===== src/rtl/demux183_hs_pkg.sv =====
// Shared definitions for the demux183_hs write-side demultiplexer: widths,
// FSM state encoding and register write-back channel names.
`ifndef REG_WIDTH
`define REG_WIDTH 8
`endif

package demux183_hs_pkg;

    localparam int SEL_WIDTH = 3;
    localparam int NUM_CH    = 8;

    typedef enum logic {
        ST_IDLE = 1'b0,
        ST_HOLD = 1'b1
    } state_t;

    // Destination names when the block drives CPU register write-back.
    typedef enum logic [SEL_WIDTH-1:0] {
        CH_A   = 3'd0,
        CH_X   = 3'd1,
        CH_Y   = 3'd2,
        CH_SP  = 3'd3,
        CH_P   = 3'd4,
        CH_PCL = 3'd5,
        CH_PCH = 3'd6,
        CH_BUS = 3'd7
    } ch_t;

endpackage


===== src/rtl/demux183_hs_dec.sv =====
// Combinational 3-bit to one-hot-8 decoder; drives both the per-channel
// write enables and the value loaded into out_valid.
import demux183_hs_pkg::*;

module dec_3to8 (
    input  logic [SEL_WIDTH-1:0] sel,
    output logic [NUM_CH-1:0]    onehot
);

    assign onehot = NUM_CH'(1) << sel;

endmodule


===== src/rtl/demux183_hs.sv =====
// Registered 1-to-8 demultiplexer with valid/ready handshake and a
// programmable hold timeout that drops an unaccepted transfer.
import demux183_hs_pkg::*;

module demux183_hs #(
    parameter int SIGNAL_WIDTH  = `REG_WIDTH,
    parameter int TIMEOUT       = 15,
    parameter int TIMEOUT_WIDTH = 4
) (
    input  logic                    clk,
    input  logic                    rst_n,
    input  logic [SIGNAL_WIDTH-1:0] in_data,
    input  logic [SEL_WIDTH-1:0]    in_sel,
    input  logic                    in_valid,
    output logic                    in_ready,
    output logic [SIGNAL_WIDTH-1:0] out0,
    output logic [SIGNAL_WIDTH-1:0] out1,
    output logic [SIGNAL_WIDTH-1:0] out2,
    output logic [SIGNAL_WIDTH-1:0] out3,
    output logic [SIGNAL_WIDTH-1:0] out4,
    output logic [SIGNAL_WIDTH-1:0] out5,
    output logic [SIGNAL_WIDTH-1:0] out6,
    output logic [SIGNAL_WIDTH-1:0] out7,
    output logic [NUM_CH-1:0]       out_valid,
    input  logic [NUM_CH-1:0]       out_ready,
    output logic                    busy,
    output logic                    drop
);

    localparam bit TIMEOUT_EN = (TIMEOUT != 0);
    localparam logic [TIMEOUT_WIDTH-1:0] CNT_LAST =
        TIMEOUT_EN ? TIMEOUT_WIDTH'(TIMEOUT - 1) : '0;

    state_t                   state;
    logic [SEL_WIDTH-1:0]     sel_q;
    logic [TIMEOUT_WIDTH-1:0] cnt;
    logic [SIGNAL_WIDTH-1:0]  data_q [NUM_CH];
    logic [NUM_CH-1:0]        sel_onehot;
    logic                     accept;
    logic                     ready_hit;

    dec_3to8 u_dec (
        .sel    (in_sel),
        .onehot (sel_onehot)
    );

    // in_ready depends only on registered state and reset, never on in_valid.
    assign in_ready  = rst_n & (state == ST_IDLE);
    assign busy      = (state == ST_HOLD);
    assign accept    = in_valid & (state == ST_IDLE);
    assign ready_hit = out_ready[sel_q];

    // NOTE: all state here uses non-blocking assignments so every register
    // samples pre-edge values; blocking would make ordering leak into logic.
    always_ff @(posedge clk) begin
        if (!rst_n) begin
            state     <= ST_IDLE;
            sel_q     <= '0;
            cnt       <= '0;
            out_valid <= '0;
            drop      <= 1'b0;
            // NOTE: the channel registers are a reset-cleared register file,
            // not a RAM, so clearing them here is intended and cheap.
            for (int k = 0; k < NUM_CH; k++) data_q[k] <= '0;
        end else begin
            drop <= 1'b0;
            unique case (state)
                ST_IDLE: begin
                    if (accept) begin
                        for (int k = 0; k < NUM_CH; k++)
                            if (sel_onehot[k]) data_q[k] <= in_data;
                        out_valid <= sel_onehot;
                        sel_q     <= in_sel;
                        cnt       <= '0;
                        state     <= ST_HOLD;
                    end
                end
                ST_HOLD: begin
                    // A ready on the selected sink wins over a coincident timeout.
                    if (ready_hit) begin
                        out_valid <= '0;
                        state     <= ST_IDLE;
                    end else if (TIMEOUT_EN && cnt == CNT_LAST) begin
                        out_valid <= '0;
                        drop      <= 1'b1;
                        state     <= ST_IDLE;
                    end else if (TIMEOUT_EN) begin
                        cnt <= cnt + 1'b1;
                    end
                end
                default: state <= ST_IDLE;
            endcase
        end
    end

    assign out0 = data_q[0];
    assign out1 = data_q[1];
    assign out2 = data_q[2];
    assign out3 = data_q[3];
    assign out4 = data_q[4];
    assign out5 = data_q[5];
    assign out6 = data_q[6];
    assign out7 = data_q[7];

endmodule


===== config.mk =====
export PLATFORM = asap7
export DESIGN_NAME = demux183_hs
export DESIGN_NICKNAME = d
export VERILOG_FILES = /design/src/rtl/demux183_hs_pkg.sv /design/src/rtl/demux183_hs_dec.sv /design/src/rtl/demux183_hs.sv
export SDC_FILE = /design/constraint.sdc
export NUM_CORES = 1
export LEC_CHECK = 0
export BUFFER_PORTS_ARGS = -buffer_cell BUFx2_ASAP7_75t_R
export CORE_MARGIN = 2.5
export CORE_UTILIZATION = 47
export CORNER = BC
export DETAILED_ROUTE_END_ITERATION = 10
export PLACE_DENSITY = 0.77
export SETUP_SLACK_MARGIN = 10.0
export SYNTH_ARGS = -nofsm -noshare
export SYNTH_HDL_FRONTEND = slang
export SYNTH_HIERARCHICAL = 1
export SYNTH_MINIMUM_KEEP_SIZE = 0
export SYNTH_SLANG_ARGS = --single-unit
export TNS_END_PERCENT = 100

===== constraint.sdc =====
# times in ps, capacitances in fF
create_clock -name clk -period 205 [get_ports clk]
set_clock_uncertainty 15 [all_clocks]
set_input_delay 20.5 -clock clk [delete_from_list [all_inputs] [get_ports clk]]
set_output_delay 20.5 -clock clk [all_outputs]
set_load 0.5 [all_outputs]

After elaboration in Yosys (flattened, before gate mapping)
Memory sizes are Yosys's and may differ from the RTL's.
Index checks and enable logic that the tools add are counted.
{"block": "op_classes", "n_shift": 1, "magnitude_cmp": 1, "n_eq_ne": 5, "n_mux": 64, "addsub": 1, "n_mul": 0, "div": 0, "n_reduce_logical": 4, "bitwise_logic": 12}
{"op": "2-to-1 mux 8 bit", "count": 11}
{"op": "2-to-1 mux 1 bit", "count": 46}
{"op": "one-hot mux 8 bit (2 select lines)", "count": 1}
{"op": "2-to-1 mux 4 bit", "count": 3}
{"op": "OR 1 bit", "count": 8}
{"op": "one-hot mux 4 bit (2 select lines)", "count": 1}
{"op": "<< shifter 1 x 3 -> 8 bit, first input constant", "count": 1}
{"op": "!= test 2 bit, second input constant", "count": 3}
{"op": "adder 4 x 1 -> 4 bit, second input constant", "count": 1}
{"op": "equality test 4 bit, second input constant", "count": 1}
{"op": "less-than comparator 3 x 4 -> 1 bit, second input constant", "count": 1}
{"op": "AND reduction 2 bit", "count": 2}
{"op": "binary-select mux 1 bit (select 3 bit)", "count": 1}
{"op": "!= test 3 x 1 -> 1 bit, second input constant", "count": 1}
{"op": "AND reduction 3 bit", "count": 1}
{"op": "OR reduction 3 bit", "count": 1}
{"op": "bitwise AND 1 bit", "count": 2}
{"op": "inverter 1 bit", "count": 2}
{"op": "one-hot mux 1 bit (2 select lines)", "count": 1}
{"block": "word_totals", "romBits": 0, "in_bits": 22, "ff_bits": 17, "latch_bits": 0, "mem_count": 1, "ramBits": 64}
{"memory": "data_q", "depth": 8, "width": 8, "rd": 8, "rd_clocked_by_memory_dff": 0, "wr": 8, "line_no": "demux183_hs.sv:37", "text": "logic [SIGNAL_WIDTH-1:0] data_q [NUM_CH];"}

Logic depth before layout (Yosys ltp)
{"block": "depth", "ltp_word": 7, "mapped_depth": 7}

Hierarchy
Netlist, hierarchy kept.
{"module": "demux183_hs", "cells_per_inst": 360, "seq_area_each_um2": 23.620, "area_per_inst_um2": 46.364, "n_inst": 1}
{"module": "dec_3to8", "cells_per_inst": 12, "seq_area_each_um2": 0.000, "area_per_inst_um2": 1.137, "n_inst": 1}

Worst setup path after synthesis
OpenSTA, ideal clock, no wires.
{"block": "synth_timing", "kind": "reg-to-reg", "startpoint": "register sel_q[0]", "endpoint": "register cnt[1]", "stages_incl_launch_ff": 8, "required_ps": 174.7, "arrival_ps": 164.8, "setup_ps": 15.3, "period_less_slack_ps": 195.0, "n_path_buf": 1, "slack_ps": 10.0, "cell_sequence": "DFFHQNx1 INVx1 AO21x1 OAI22x1 OA211x2 BUFx6f AND4x1 AO221x2"}
{"block": "synth_between", "elab_chain_len": 4}
{"item": "from (decl)", "line_no": "demux183_hs.sv:35", "text": "logic [SEL_WIDTH-1:0] sel_q;"}
{"item": "from (signal assigned)", "line_no": "demux183_hs.sv:73", "text": "sel_q <= in_sel;"}
{"item": "binary-select mux 1 bit (select 3 bit)", "line_no": "demux183_hs.sv:51", "text": "assign ready_hit = out_ready[sel_q];"}
{"item": "2-to-1 mux 1 bit (not written as such)", "line_no": "demux183_hs.sv:51"}
{"item": "!= test 2 bit (no line)"}
{"item": "AND reduction 3 bit (no line)"}
{"item": "to (signal assigned)", "line_no": "demux183_hs.sv:88", "text": "cnt <= cnt + 1'b1;"}
{"item": "to (decl)", "line_no": "demux183_hs.sv:36", "text": "logic [TIMEOUT_WIDTH-1:0] cnt;"}
No other way between the ends. The select of a mux whose other input is x is not followed.
A chain may end at the register's enable or synchronous reset.

Worst setup path in the final report
{"block": "layout_timing", "startpoint": "register sel_q[0]", "endpoint": "register out_valid[1]"}
{"block": "layout_between", "elab_chain_len": 4}
{"item": "binary-select mux 1 bit (select 3 bit) (*)", "line_no": "demux183_hs.sv:51"}
{"item": "2-to-1 mux 1 bit (not written as such) (*)", "line_no": "demux183_hs.sv:51"}
{"item": "2-to-1 mux 8 bit or != test 3 x 1 -> 1 bit (tied branches)"}
{"item": "one-hot mux 8 bit (2 select lines) or AND reduction 2 bit (tied branches)"}
{"item": "to (signal assigned)", "line_no": "demux183_hs.sv:72", "text": "out_valid <= sel_onehot;"}
{"item": "to (decl)", "line_no": "demux183_hs.sv:24", "text": "output logic [NUM_CH-1:0] out_valid,"}
Every way passes the cells marked *; elsewhere a longest branch is shown, timed or not. The select of a mux whose other input is x is not followed.

==> impl_metrics.csv <==
group,metric,value,unit
power,cellLeakagePower,38.8,nW
critical_path,crit_path_end_kind,"flop",
synthesis,synth_seq_cells,81,
synthesis,synth_nets,394,
drt,drt-total-wl,1.26,mm
floorplan,die_w,15.1,um
finish,seq_area,23.6,um2
drt,drt_iter0_drc,153,
clock_network,cts_max_path_buffers,2,
drt,viasPerCell,6.95,
finish,drive_gt1_frac,0.410,
critical_path,slowest_delay,51,ps
sta,hold_ws,1.10,ps
critical_path,cp.arrival,224,ps
drt,firstDrtPassIters,4,
synthesis,seq_area_frac_synth,0.497,
placement,placed_cell_area,55.9,um2
clock_network,cts_tree,"done",
clock_network,clkSlewWorstSetupHoldPaths,31,ps
run_status,status,"completed",
drt,ant_nets,0,
placement,dp_hpwl,919,um
sta,finalMaxSlewViolations,0,
floorplan,fp-row-count,36,
synthesis,synth_cell_types,27,
finish,syn_to_final_growth,25.4,%
synthesis,syn_area_per_cell,0.128,um2
power,vdd_drop_max,7.56,mV
clock_network,clk_latency,49,ps
clock_network,htree_levels,3,
floorplan,initial_core_util,0.489,
drt,wl_per_cell,2.21,um
finish,final_net_count,515,
clock_network,cts_sinks,81,
critical_path,start_kind,"flop",
synthesis,yosys_warnings,33,
critical_path,cp_cell_sequence,"AND2x2 > AO21x1 > OAI22x1 > OA211x2 > AO21x2 > AO32x1",
critical_path,crit_path_top_delay_cell,"DFFHQNx1",
power,p_sw_frac,0.276,
finish,final_area,59.6,um2
synthesis,syn_inst,372,
sta,clock.fmax,5.04,GHz
sta,rsz0062_at_grt,"true",
synthesis,netlist_area,47.5,um2
sta,fin_crit,198,ps
floorplan,die_h,15.1,um
critical_path,path_class,"reg -> reg",
power,internal-power,0.000826,W
power,pwr-share-comb,0.132,
sta,tightest_slew,58.4,ps
placement,place_congestion,0.582,
global_route,grt_pass1_vias,3554,
global_route,grt_first_pass_wirelength,1.90,mm
power,switching_power,0.000315,W
finish,antenna_cells,0,
floorplan,ioPinCount,97,
min_path,hold_class,"in -> reg",
global_route,gr-total-overflow,0,
power,power_density,19200,nW/um2
sta,hold_viol,0,
floorplan,core-area,97.1,um2
placement,io_buffer_count,96,
global_route,grt_max_degree,63,
power,power_frac_seq,0.545,
drt,drc_errors,0,
power,clockPowerShare,0.323,
floorplan,dieArea,227,um2
sta,setup_violations,0,
global_route,track_usage,0.0652,
clock_network,root_buffer,"BUFx2",
sta,period_share,0.967,
clock_network,cts_buffers,9,
critical_path,critPathRequiredTime,230,ps
critical_path,critical_path.max_fanout,6,
finish,fillCellCount,509,
flow_run,maxCapViolations,0,
sta,relSlewSlack,0.817,
finish,multiInputGateArea,18.6,um2
drt,via_count,3956,
[per-layer routing]
metal | share of wire | wire length (um) | vias to the layer above | track usage
M6 | 0 | 0 | 0 | 0
M5 | 0.053 | 67 | 0 | 0.0234
M2 | 0.32 | 406 | 2032 | 0.126
M3 | 0.46 | 577 | 341 | 0.125
M4 | 0.16 | 207 | 80 | 0.0464
M1 | - | - | 1503 | -
M7 | 0 | 0 | - | 0
[Yosys cell counts]
| cell | number | area (um2) |
|---|---|---|
| NOR2x1 | 3 | 0.262 |
| OR3x1 | 2 | 0.175 |
| BUFx2 | 18 | 1.31 |
| INVx1 | 80 | 3.50 |
| INVx3 | 1 | 0.0729 |
| AND3x4 | 1 | 0.204 |
| DFFHQNx1 | 81 | 23.6 |
| AO21x1 | 48 | 4.20 |
| AO221x1 | 1 | 0.146 |
| OR4x1 | 1 | 0.102 |
| OAI22x1 | 2 | 0.292 |
| AND4x1 | 3 | 0.306 |
| AO221x2 | 2 | 0.321 |
| AOI21x1 | 3 | 0.350 |
| AND3x1 | 30 | 2.62 |
| OA21x2 | 2 | 0.204 |
| AND2x2 | 16 | 1.40 |
| AND3x2 | 5 | 0.510 |
| OA211x2 | 20 | 2.33 |
| AO32x1 | 30 | 3.50 |
| NOR2x2 | 1 | 0.146 |
| OR2x2 | 4 | 0.350 |
| INVx2 | 5 | 0.292 |
| BUFx6f | 1 | 0.146 |
| NAND2x1 | 9 | 0.787 |
| BUFx3 | 1 | 0.0875 |
| AO22x1 | 2 | 0.262 |
[worst max-delay path, delay by kind of cell (launching register included)]
family | cells | cell delay, ps
AND/OR/NAND/NOR | 1 | 22
flip-flops | 1 | 51
AO/OA/AOI/OAI | 5 | 100
[layout by cell type, fill, tap and decap left out, drive strengths merged]
master     n
NOR2       4
DFFHQN    81
AO21      48
AND3      36
CKINVDC    1
AOI21      3
OR2        4
OAI22      2
OR4        1
AO22       2
OA21       2
AO221      3
OA211     21
AND4       3
AND2      16
INV       90
OR3        2
NAND2      9
BUF      139
AO32      30
[area by class of cell]
type / count / area share
clock inverters: 5 / 0.0108
clock buffers: 10 / 0.0184
multi-input cells: 186 / 0.312
flip-flops and latches: 81 / 0.396
well taps: 72 / 0.0352
repair buffers: 129 / 0.162
inverters: 86 / 0.0651
[sequential cells by signal (all words and copies together), names as in the netlist]
| name | cells |
|---|---|
| data_q | 64 |
| drop | 1 |
| sel_q | 3 |
| cnt | 4 |
| busy | 1 |
| out_valid | 8 |
[power by group through the flow]
stage	clock, W	sequential (W)	combinational [W]
floorplan	0	0.000645	0.0000920
global placement	0	0.000645	0.000133
CTS	0.000366	0.000622	0.000148
global route	0.000385	0.000623	0.000157
detailed placement	0	0.000646	0.000135
finish	0.000369	0.000622	0.000150
[metrics by stage]
step	util	total power [W]	cells	setup WS (ps)	setup TNS [ps]
floorplan	-	0.000737	372	9.97	0
global placement	0.576	0.000778	529	4.25	0
detailed placement	0.576	0.000780	529	-0.793	-3.94
CTS	0.613	0.00114	568	10.2	0
global route	0.614	0.00117	569	1.56	0
finish	0.614	0.00114	569	6.73	0
[timing repair]
action                                 4_1_cts  5_1_grt
hold buffers                                21        0
resized for setup                            2        0
pin swaps                                    6        7
gates cloned                                 1        0
setup buffers                                2        1
setup endpoints to repair                    9       12
endpoints found under the hold margin       69        0
[logic make-up after synthesis]
kind of cell           share of synthesized area
AO/OA/AOI/OAI                              0.244
AND/OR/NAND/NOR                            0.145
flip-flops                                 0.497
buffers and inverters                      0.114
[final timing paths]
check / from / to / slack, ps / depth (start not counted)
worst min-delay path: in_valid / sel_q[1]$_SDFFE_PN0P_ / 1 / 4
worst min register to register: data_q[0][8]$_SDFFCE_PN0P_ / data_q[0][8]$_SDFFCE_PN0P_ / 30 / 2
worst max-delay path: sel_q[0]$_SDFFE_PN0P_ / out_valid[1]$_SDFFE_PN0P_ / 7 / 6
worst max register to register: sel_q[0]$_SDFFE_PN0P_ / out_valid[1]$_SDFFE_PN0P_ / 7 / 6
No activity file was read; power rests on OpenSTA's default activity.
